`src/rtl/pattern_pkg.sv`:
```
// Shared definitions for the "101" pattern generator and its detector models:
// pattern length, FSM state encoding and the word build / detect / conflict helpers.
package pattern_pkg;

    localparam int PAT_LEN = 3;
    // Widest word the helpers handle; callers zero-extend into it and truncate back.
    localparam int MAX_W   = 64;

    typedef logic [MAX_W-1:0] vec_t;

    typedef enum logic [1:0] {
        IDLE,
        LOAD,
        SHIFT
    } state_t;

    // "101" at index i sets bits i and i+2; bit i+1 stays at the background 0.
    function automatic vec_t build_word(input vec_t mask);
        return mask | (mask << (PAT_LEN - 1));
    endfunction

    // detect[i] = w[i] & ~w[i+1] & w[i+2]; bits shifted in from above are 0.
    function automatic vec_t detect_101(input vec_t w);
        return w & ~(w >> 1) & (w >> 2);
    endfunction

    // Adjacent mask bits demand both a 1 and a 0 at the same word bit.
    function automatic logic has_conflict(input vec_t mask);
        return |(mask & (mask >> 1));
    endfunction

endpackage

```
`src/rtl/pattern_stream_generator_if.sv`:
```
// Request, result and serial-stream signals of the pattern stream generator.
// master = generator side, slave = requester / serial sink side.
interface pattern_stream_generator_if
    import pattern_pkg::*;
#(
    parameter int WIDTH = 16
);
    localparam int MASK_W = WIDTH - PAT_LEN + 1;

    logic              req_valid;
    logic              req_ready;
    logic [MASK_W-1:0] req_mask;
    logic [WIDTH-1:0]  word_out;
    logic              word_valid;
    logic              exact;
    logic              err_conflict;
    logic              ser_data;
    logic              ser_valid;
    logic              ser_ready;
    logic              ser_last;
    logic              busy;

    modport master (
        input  req_valid, req_mask, ser_ready,
        output req_ready, word_out, word_valid, exact, err_conflict,
               ser_data, ser_valid, ser_last, busy
    );

    modport slave (
        output req_valid, req_mask, ser_ready,
        input  req_ready, word_out, word_valid, exact, err_conflict,
               ser_data, ser_valid, ser_last, busy
    );

endinterface

```
`src/rtl/pattern_word_builder.sv`:
```
// Combinational word builder: mask -> data word, conflict flag and the match
// mask a "101" detector would report for that word.
module pattern_word_builder
    import pattern_pkg::*;
#(
    parameter int WIDTH = 16
) (
    input  logic [WIDTH-PAT_LEN:0] mask,
    output logic [WIDTH-1:0]       word,
    output logic                   conflict,
    output logic [WIDTH-PAT_LEN:0] detected
);

    // Build the word and re-detect it for the round-trip comparison.
    always_comb begin
        // NOTE: every output is assigned unconditionally, so no latch can be inferred.
        word     = WIDTH'(build_word(vec_t'(mask)));
        conflict = has_conflict(vec_t'(mask));
        detected = (WIDTH-PAT_LEN+1)'(detect_101(vec_t'(word)));
    end

endmodule

```
`src/rtl/pattern_stream_generator.sv`:
```
// Accepts a match-index mask, builds the "101" data word in one LOAD cycle,
// then serialises it bit by bit over a valid/ready stream.
module pattern_stream_generator
    import pattern_pkg::*;
#(
    parameter int WIDTH     = 16,
    parameter bit MSB_FIRST = 1'b0
) (
    input logic                        clk,
    input logic                        reset,
    pattern_stream_generator_if.master bus
);

    localparam int MASK_W = WIDTH - PAT_LEN + 1;
    localparam int CNT_W  = $clog2(WIDTH);
    localparam logic [CNT_W-1:0] CNT_LAST = CNT_W'(WIDTH - 1);

    state_t            state;
    logic [MASK_W-1:0] mask_q;
    logic [WIDTH-1:0]  word_q;
    logic [CNT_W-1:0]  cnt;
    logic              req_ready_q;
    logic              word_valid_q;
    logic              exact_q;
    logic              err_q;
    logic              ser_data_q;
    logic              ser_valid_q;
    logic              ser_last_q;
    logic              busy_q;

    logic [WIDTH-1:0]  built_word;
    logic              conflict;
    logic [MASK_W-1:0] detected;

    pattern_word_builder #(.WIDTH(WIDTH)) u_builder (
        .mask     (mask_q),
        .word     (built_word),
        .conflict (conflict),
        .detected (detected)
    );

    // Word bit sent at serial position c.
    function automatic logic [CNT_W-1:0] bit_idx(input logic [CNT_W-1:0] c);
        return MSB_FIRST ? CNT_LAST - c : c;
    endfunction

    // FSM, counter, shifter and all registered outputs.
    always_ff @(posedge clk or posedge reset) begin
        if (reset) begin
            state        <= IDLE;
            mask_q       <= '0;
            word_q       <= '0;
            cnt          <= '0;
            req_ready_q  <= 1'b0;
            word_valid_q <= 1'b0;
            exact_q      <= 1'b0;
            err_q        <= 1'b0;
            ser_data_q   <= 1'b0;
            ser_valid_q  <= 1'b0;
            ser_last_q   <= 1'b0;
            busy_q       <= 1'b0;
        end else begin
            // NOTE: non-blocking assignments throughout; a later assignment in the
            // same cycle overrides these pulse defaults.
            word_valid_q <= 1'b0;
            err_q        <= 1'b0;
            case (state)
                IDLE: begin
                    req_ready_q <= 1'b1;
                    if (bus.req_valid && req_ready_q) begin
                        mask_q      <= bus.req_mask;
                        req_ready_q <= 1'b0;
                        busy_q      <= 1'b1;
                        state       <= LOAD;
                    end
                end
                LOAD: begin
                    word_q       <= built_word;
                    word_valid_q <= 1'b1;
                    exact_q      <= !conflict && (detected == mask_q);
                    if (conflict) begin
                        err_q       <= 1'b1;
                        req_ready_q <= 1'b1;
                        busy_q      <= 1'b0;
                        state       <= IDLE;
                    end else begin
                        cnt         <= '0;
                        ser_valid_q <= 1'b1;
                        ser_data_q  <= built_word[bit_idx('0)];
                        ser_last_q  <= 1'b0;
                        state       <= SHIFT;
                    end
                end
                SHIFT: begin
                    if (ser_valid_q && bus.ser_ready) begin
                        if (cnt == CNT_LAST) begin
                            ser_valid_q <= 1'b0;
                            ser_data_q  <= 1'b0;
                            ser_last_q  <= 1'b0;
                            req_ready_q <= 1'b1;
                            busy_q      <= 1'b0;
                            state       <= IDLE;
                        end else begin
                            cnt        <= cnt + 1'b1;
                            ser_data_q <= word_q[bit_idx(cnt + 1'b1)];
                            ser_last_q <= ((cnt + 1'b1) == CNT_LAST);
                        end
                    end
                end
                default: state <= IDLE;
            endcase
        end
    end

    assign bus.req_ready    = req_ready_q;
    assign bus.word_out     = word_q;
    assign bus.word_valid   = word_valid_q;
    assign bus.exact        = exact_q;
    assign bus.err_conflict = err_q;
    assign bus.ser_data     = ser_data_q;
    assign bus.ser_valid    = ser_valid_q;
    assign bus.ser_last     = ser_last_q;
    assign bus.busy         = busy_q;

endmodule

```
`src/flat_wrapper.sv`:
```
// flat-port wrapper written by rule: the top's interface ports become plain ports
module pattern_stream_generator_flat import pattern_pkg::*;
#(
    parameter int WIDTH     = 16,
    parameter bit MSB_FIRST = 1'b0
)
  (clk, reset, bus_req_valid, bus_req_mask, bus_ser_ready, bus_req_ready, bus_word_out, bus_word_valid, bus_exact, bus_err_conflict, bus_ser_data, bus_ser_valid, bus_ser_last, bus_busy);
  pattern_stream_generator_if #(.WIDTH(WIDTH)) bus_i ();
  input logic clk;
  input logic reset;
  input wire logic [$bits(bus_i.req_valid)-1:0] bus_req_valid;
  input wire logic [$bits(bus_i.req_mask)-1:0] bus_req_mask;
  input wire logic [$bits(bus_i.ser_ready)-1:0] bus_ser_ready;
  output wire logic [$bits(bus_i.req_ready)-1:0] bus_req_ready;
  output wire logic [$bits(bus_i.word_out)-1:0] bus_word_out;
  output wire logic [$bits(bus_i.word_valid)-1:0] bus_word_valid;
  output wire logic [$bits(bus_i.exact)-1:0] bus_exact;
  output wire logic [$bits(bus_i.err_conflict)-1:0] bus_err_conflict;
  output wire logic [$bits(bus_i.ser_data)-1:0] bus_ser_data;
  output wire logic [$bits(bus_i.ser_valid)-1:0] bus_ser_valid;
  output wire logic [$bits(bus_i.ser_last)-1:0] bus_ser_last;
  output wire logic [$bits(bus_i.busy)-1:0] bus_busy;
  assign bus_i.req_valid = bus_req_valid;
  assign bus_i.req_mask = bus_req_mask;
  assign bus_i.ser_ready = bus_ser_ready;
  assign bus_req_ready = bus_i.req_ready;
  assign bus_word_out = bus_i.word_out;
  assign bus_word_valid = bus_i.word_valid;
  assign bus_exact = bus_i.exact;
  assign bus_err_conflict = bus_i.err_conflict;
  assign bus_ser_data = bus_i.ser_data;
  assign bus_ser_valid = bus_i.ser_valid;
  assign bus_ser_last = bus_i.ser_last;
  assign bus_busy = bus_i.busy;
  pattern_stream_generator #(.WIDTH(WIDTH), .MSB_FIRST(MSB_FIRST)) u_core (.clk(clk), .reset(reset), .bus(bus_i));
endmodule
```
`config.mk`:
```
export PLATFORM = ihp-sg13g2
export DESIGN_NAME = pattern_stream_generator_flat
export DESIGN_NICKNAME = d
export VERILOG_FILES = /design/src/rtl/pattern_pkg.sv /design/src/rtl/pattern_stream_generator_if.sv /design/src/rtl/pattern_word_builder.sv /design/src/rtl/pattern_stream_generator.sv /design/src/flat_wrapper.sv
export SDC_FILE = /design/constraint.sdc
export NUM_CORES = 1
export LEC_CHECK = 0
export CORE_UTILIZATION = 35
export CTS_CLUSTER_DIAMETER = 40
export DETAILED_ROUTE_END_ITERATION = 8
export DONT_BUFFER_PORTS = 1
export PLACE_DENSITY_LB_ADDON = 0.08
export SLEW_MARGIN = 10
export SYNTH_ARGS = -nofsm -noshare
export SYNTH_HDL_FRONTEND = slang
export SYNTH_SLANG_ARGS = --single-unit
```
`constraint.sdc`:
```
create_clock -name clk -period 1.05 [get_ports clk]
set_input_delay 0.1575 -clock clk [delete_from_list [all_inputs] [get_ports clk]]
set_output_delay 0.1575 -clock clk [all_outputs]
set_load 0.01 [all_outputs]
```
==> results of run 1 <==
-- layout by cell type, fill, tap and decap left out, types with 5 or more instances in the layout --
master    instances
dfrbpq_1         35
buf_1            34
nor2b_1           7
a21oi_1           6
o21ai_1          47
buf_2            20
nand2_1          16
nor2_1            6
nand2b_1          6
nor3_1            5
mux2_1           17
dfrbpq_2          9
inv_1            21
buf_4            12
-- final cells by class --
| cell class | instances | area [µm²] |
|---|---|---|
| Fill cell | 697 | 6190 |
| Sequential cell | 44 | 2170 |
| Multi-Input combinational cell | 143 | 1560 |
| Timing Repair Buffer | 61 | 559 |
| Clock buffer | 9 | 131 |
| Inverter | 18 | 99.8 |
| Clock inverter | 4 | 21.8 |
-- worst register-to-register path: stages (launching register included) --
cell and delay, ns:
dfrbpq_2 0.20, o21ai_1 0.11, nand4_1 0.16, buf_1 0.11
o21ai_1 0.10, buf_4 0.14, mux2_1 0.16
-- registers in the layout, indices dropped and copies added (netlist names) --
register                 count
u_core.bus.busy              1
u_core.bus.err_conflict      1
u_core.bus.exact             1
u_core.bus.req_ready         1
u_core.bus.ser_data          1
u_core.bus.ser_last          1
u_core.bus.ser_valid         1
u_core.bus.word_out         16
u_core.bus.word_valid        1
u_core.cnt                   4
u_core.mask_q               14
u_core.state                 2
-- kinds of logic after synthesis --
kind of cell / count (synthesis)
AO/OA/AOI/OAI: 62
AND/OR/NAND/NOR: 61
flip-flops: 44
buffers and inverters: 28
multiplexers: 19
XOR/XNOR: 1
-- power by group through the flow --
| stage | Clock [mW] | Sequential (mW) | Combinational, mW |
|---|---|---|---|
| final | 0.713 | 3.90 | 2.38 |
| after global routing | 0.814 | 4.00 | 2.64 |
| after CTS | 0.740 | 3.95 | 2.23 |
| after detailed placement | 0 | 3.96 | 2.14 |
| after global placement | 0 | 3.94 | 2.14 |
| after floorplan | 0 | 3.82 | 1.44 |
-- how the worst max path moves through the flow --
| stage | startpoint | end | slack (ns) | cells past startpoint |
|---|---|---|---|---|
| after floorplan | u_core.mask_q[2] | u_core.bus.ser_last | 0.04 | 6 |
| after global placement | u_core.mask_q[13] | u_core.bus.exact | -0.06 | 6 |
| after detailed placement | u_core.mask_q[11] | u_core.bus.exact | -0.06 | 6 |
| after CTS | u_core.mask_q[8] | u_core.bus.exact | -0.009 | 7 |
| after global routing | u_core.mask_q[6] | u_core.cnt[2] | -0.12 | 6 |
| final | u_core.mask_q[11] | u_core.bus.ser_last | -0.04 | 6 |
-- layer usage --
| metal | vias up | routed length, µm | GRT usage |
|---|---|---|---|
| Metal5 | - | 0 | 0 |
| Metal4 | 0 | 107 | 0 |
| Metal3 | 20 | 3750 | 0.0973 |
| Metal2 | 802 | 4570 | 0.151 |
| Metal1 | 919 | - | - |
-- timing repair --
item	4_1_cts	5_1_grt
setup buffers	6	4
endpoints found under the hold margin	0	1
endpoints found under the setup margin	9	30
resized for setup	13	14
pin swaps	10	10
hold buffers	0	1
==> metrics.md, run 1 <==
| Metric | Value |
|---|---|
| Post-Route WL | about 8.4 mm |
| Hold endpoint | u_core.mask_q[0] |
| Clock power frac | 0.102 |
| Cell row count | 27 |
| Final Hold Viols | 0 |
| Pwr dens | around 1500 nW/µm² |
| Mux cell area share after synthesis | 0.0986 |
| Via-to-Cell Ratio | between 6 and 7 |
| RSZ-0062 raised after global routing | true |
| Max_cap viols | 0 |
| Die Wd | ~140 µm |
| VDD IR max | ~0.014 V |
| Setup slack, reg-to-reg | -0.04 ns |
| Post-synthesis average cell area | 18.2 µm² |
| Number of max-fanout violations in the final report | 0 |
| Largest net degree at the start of global routing | 9 |
| Htree depth | 3 |
| Int Power | ~5 mW |
| Slew margin rel. | 0.931 |
| Largest family of logic cells by synthesized area | compound AO/OA/AOI/OAI gates |
| Final ANT Viol Nets | 0 |
| Final Cycle Share | 1.04 |
| # DRC | 0 |
| Post-route setup slack | -0.0371 ns |
| Final Total Pwr | between 7 and 8 mW |
| Critical path, cell by cell | o21ai_1 > nand4_1 > buf_1 > o21ai_1 > buf_4 > mux2_1 |
| Input/output buffers | 0 |
| Top FF cell, synth | dfrbpq_1 |
| # diodes | 0 |
| Core area | roughly 11000 µm² |
| Final Max Tran Viols | 0 |
| Post-synthesis cell type count | 27 |
| DRT Pass-1 Iters | 4 |
| Leak | 402 nW |
| IO Pins | between 40 and 50 |
| Switching Fraction | 0.300 |
| Commonest cells post-synth | 47 x o21ai_1, 44 x dfrbpq_1, 18 x inv_1 |
| Logic pwr share | 0.340 |
| Most frequent cell after synthesis | o21ai_1 |
| Setup Skew | about 0.006 ns |
| Clock buffer depth | 2 |
| Synth Register Bits | 44 |
| Type of origin of the critical path | register |
| Worst Path Max Fanout | 7 |
| Failing checks | negative setup slack |
| Max incr delay on CP | 0.20 ns |
| Dpl cells | ~260 |
| Synth top area share | 0.552 |
| CP arrival | about 1.2 ns |
| Post-synthesis cell area | a little under 4000 µm² |
| Final instance area | roughly 4500 µm² |
| Max Fclk | 920 MHz |
| Worst-Skew Late Latency | between 0.2 and 0.25 ns |
| Worst Setup End Kind | register |
| YS warnings | 1 |
| Critical Path RT | 1.17 ns |
| Xor-xnor portion of the synthesized cell area | 0.00372 |
| Synth Instances | 215 |
| Sequential power share | 0.558 |
| Root Driver | buf_4 |
| CP Buf/Inv Count | 2 |
| GRT Util Overall | 0.0605 |
| First-pass GRT wire length | 12.9 mm |
| Gpl congestion | 0.476 |
| Number of buffers created by CTS | 9 |
| Worst-Margin Slew | ~0.17 ns |
| Worst R2R Path Depth | 6 |
| TritonCTS clock tree | built |
| Post-Layout Cell Count | between 200 and 300 |
| Setup violators final | 5 |
| Hold WS | between 0.02 and 0.025 ns |
| Syn nets | between 200 and 250 |
| Finished Core Util | 0.423 |
| Avg WL per Cell | 30.2 µm |
| Initial Utilization | 0.364 |
| Sequential area share after synthesis | 0.552 |
| Setup TNS | -0.0934 ns |
| P_sw | ~2.1 mW |
| Share of cells above drive strength 1 | 0.183 |
| Post-synthesis compound-gate area fraction | 0.152 |
| Worst-path clk slew | approximately 0.05 ns |
| Placed inst area | around 4200 µm² |
| DPL Wire Length | ~6.6 mm |
| Tmin final | 1.09 ns |
| CP top delay family | buffers and inverters |
| 1st-iter DRT viols | approximately 100 |
| Status | complete, but fails checks |
| WS Path Type | reg2reg |
| Most area-consuming cells after synthesis | dfrbpq_1 55%, o21ai_1 11%, mux2_1 7.9% |
| R2R Path Start | u_core.mask_q[11] |
| Worst slack, placed | -0.0622 ns |
| Die ar. | 19800 µm² |
| R2R Path End | u_core.bus.ser_last |
| Worst Hold Class | in2reg |
| CP max stage cell | dfrbpq_2 |
| Critical hold path startpoint | bus_req_mask[0] |
| Antenna violations before repair | 0 |
| Area Growth Syn to Fin | 16.4% |
| Fin nets | 295 |
| Total clock sinks | between 40 and 50 |
| Tapcell Cnt | 0 |
| Most common cell on crit path | o21ai_1 |
| Die H | between 100 and 150 µm |
| Vias | ~1.7k |
| Dominant cell type by area after synthesis | dfrbpq_1 |
| Simple-gate share of the synthesized area | 0.141 |
| Vias in the first global route | between 1.5k and 2k |
| Hold Path Stages | 2 |
| Total global routing overflow | 0 |
(Power assumes the default switching activity.)
==> run 2, diff against run 1 <==
--- a/config.mk
+++ b/config.mk
@@ -5,11 +5,13 @@
 export SDC_FILE = /design/constraint.sdc
 export NUM_CORES = 1
 export LEC_CHECK = 0
+export CORE_ASPECT_RATIO = 0.5
 export CORE_UTILIZATION = 35
 export CTS_CLUSTER_DIAMETER = 40
 export DETAILED_ROUTE_END_ITERATION = 8
 export DONT_BUFFER_PORTS = 1
 export PLACE_DENSITY_LB_ADDON = 0.08
+export SETUP_SLACK_MARGIN = 0.2
 export SLEW_MARGIN = 10
 export SYNTH_ARGS = -nofsm -noshare
 export SYNTH_HDL_FRONTEND = slang
==> run 2 against run 1 <==
Compared with the run above: the flow still finishes with violations (negative setup slack); core utilization up 3.1 points; cell count up 3.2%; clock-buffer cell count unchanged; largest power group unchanged; via count up 2.7%; power up 9.8%; highest routed layer unchanged; clock power up 53%; register-to-register slack worse by 0.05 ns; largest cell class unchanged; non-clock buffer count up 9; combinational power up 12%; sequential power about the same; hold slack better by 0.055 ns; first-iteration DRC count down 10%.
==> metrics.md, run 2 (synthesized netlist as in run 1, its figures left out) <==
| Metric | Value |
|---|---|
| Number of max-fanout violations in the final report | 0 |
| Worst-Skew Late Latency | ~0.18 ns |
| Initial Utilization | 0.365 |
| Area Growth Syn to Fin | 24.5% |
| 1st-iter DRT viols | between 80 and 90 |
| Tapcell Cnt | 0 |
| Most frequent cells in the layout | 47 x o21ai_1, 47 x buf_1, 37 x dfrbpq_1 |
| # diodes | 0 |
| Max Fclk | just under 900 MHz |
| Clock power frac | 0.141 |
| Type of origin of the critical path | register |
| Setup Skew | approximately 0.0038 ns |
| Input/output buffers | 0 |
| Die Wd | ~180 µm |
| Worst Path Max Fanout | 6 |
| Tmin final | roughly 1.1 ns |
| WS Path Type | reg2reg |
| Vias | 1788 |
| CP arrival | approximately 1.2 ns |
| Final Cycle Share | 1.08 |
| Largest net degree at the start of global routing | 9 |
| Setup violators final | 9 |
| P_sw | around 2.2 mW |
| Placed inst area | roughly 4300 µm² |
| Failing checks | negative setup slack |
| Avg WL per Cell | between 20 and 30 µm |
| Critical Path RT | ~1.1 ns |
| Switching Fraction | 0.289 |
| Worst slack, placed | -0.201 ns |
| Antenna violations before repair | 0 |
| First-pass GRT wire length | around 13 mm |
| Critical path, cell by cell | o21ai_1 > nand4_1 > o21ai_1 > buf_4 > mux2_1 |
| Post-route setup slack | -0.0887 ns |
| Final Max Tran Viols | 0 |
| Post-Route WL | roughly 8.6 mm |
| Pwr dens | between 1500 and 2000 nW/µm² |
| Final Hold Viols | 0 |
| Gpl congestion | 0.468 |
| Cell row count | 19 |
| Core area | approximately 11000 µm² |
| # DRC | 0 |
| Most common cell on crit path | o21ai_1 |
| Htree depth | 3 |
| Leak | 395 nW |
| Max_cap viols | 0 |
| Int Power | 5.46 mW |
| Setup slack, reg-to-reg | -0.09 ns |
| Worst Setup End Kind | register |
| Logic pwr share | 0.347 |
| DPL Wire Length | about 6.7 mm |
| CP max stage cell | nand4_1 |
| Hold Path Stages | 2 |
| Finished Core Util | 0.455 |
| RSZ-0062 raised after global routing | true |
| Storage element area | 2170 µm² |
| Share of cells above drive strength 1 | 0.170 |
| Clock buffer depth | 2 |
| Status | complete, but fails checks |
| Worst R2R Path Depth | 5 |
| Max incr delay on CP | approximately 0.21 ns |
| Via-to-Cell Ratio | a little over 6 |
| Total global routing overflow | 0 |
| GRT Util Overall | 0.0598 |
| DRT Pass-1 Iters | 3 |
| Die ar. | slightly above 20000 µm² |
| Vias in the first global route | around 1.9k |
| Multi-input logic area | between 1500 and 2000 µm² |
| Die H | between 100 and 150 µm |
| VDD IR max | around 0.018 V |
| Worst-path clk slew | approximately 0.03 ns |
| Worst Hold Class | in2reg |
| Critical hold path startpoint | bus_req_mask[9] |
| Hold endpoint | u_core.mask_q[9] |
| Final ANT Viol Nets | 0 |
| Number of buffers created by CTS | 9 |
| Fin nets | about 300 |
| Root Driver | buf_8 |
| R2R Path Start | u_core.mask_q[6] |
| Max reg flops | 16 |
| Worst-Margin Slew | 0.209 ns |
| Slew margin rel. | 0.917 |
| TritonCTS clock tree | built |
| Number of fill cells | 641 |
| Sequential power share | 0.511 |
| Total clock sinks | 44 |
| Final instance area | 4860 µm² |
| IO Pins | between 40 and 50 |
| R2R Path End | u_core.bus.ser_last |
run 2: repair_timing:
action	in CTS	in global routing
setup endpoints to repair	42	35
hold buffers	0	0
pin swaps	5	10
setup buffers	9	3
gates resized for setup	26	15
cloned	0	0
endpoints found under the hold margin	0	0
run 2: cell type report:
| cell class | instances | area share |
|---|---|---|
| clock inverter | 4 | 0.00448 |
| clock buffer | 9 | 0.0437 |
| timing repair buffer | 70 | 0.161 |
| inverter | 18 | 0.0209 |
| sequential | 44 | 0.446 |
| multi-input combinational | 143 | 0.324 |
run 2: power groups by stage:
| stage | Clock [mW] | Combinational [mW] | Sequential (mW) |
|---|---|---|---|
| 2_1_floorplan | 0 | 1.47 | 3.83 |
| 3_3_place_gp | 0 | 2.19 | 3.94 |
| 3_5_place_dp | 0 | 2.19 | 3.95 |
| 4_1_cts | 1.11 | 2.50 | 3.94 |
| 5_1_grt | 1.18 | 2.95 | 4.02 |
| 6_report | 1.09 | 2.67 | 3.93 |
run 2: layer usage:
layer	share of wire	wire length, µm	track usage	up-vias
Metal2	0.48	4140	0.135	831
Metal4	0.011	97	0	0
Metal1	-	-	-	937
Metal5	0	0	0	-
Metal3	0.51	4340	0.107	20
run 2: worst max-delay path, delay by kind of cell (launching register included):
family / cells / cell delay, ns
buffers and inverters: 1 / 0.14
and+or+nand+nor: 1 / 0.21
AOI/OAI and AO/OA: 2 / 0.33
DFF: 1 / 0.19
muxes: 1 / 0.15
run 2: worst max path at each step:
stage	slack [ns]	startpoint	to
floorplan	0.06	u_core.mask_q[2]	u_core.bus.ser_last
global placement	-0.21	u_core.mask_q[11]	u_core.bus.exact
detailed placement	-0.20	u_core.mask_q[11]	u_core.bus.exact
CTS	-0.07	u_core.mask_q[8]	u_core.bus.ser_last
global route	-0.14	u_core.mask_q[11]	u_core.bus.ser_last
finish	-0.09	u_core.mask_q[6]	u_core.bus.ser_last
run 2: metrics by stage:
step                      hold slack (ns)  instances  total power [mW]  TNS (ns)
after detailed placement            0.262        263              6.14     -1.14
after global routing               0.0664        288              8.15    -0.922
after CTS                          0.0673        285              7.55    -0.281
after floorplan                     0.253        215              5.30         0
final                              0.0798        288              7.68    -0.402
after global placement              0.257        263              6.13    -0.988
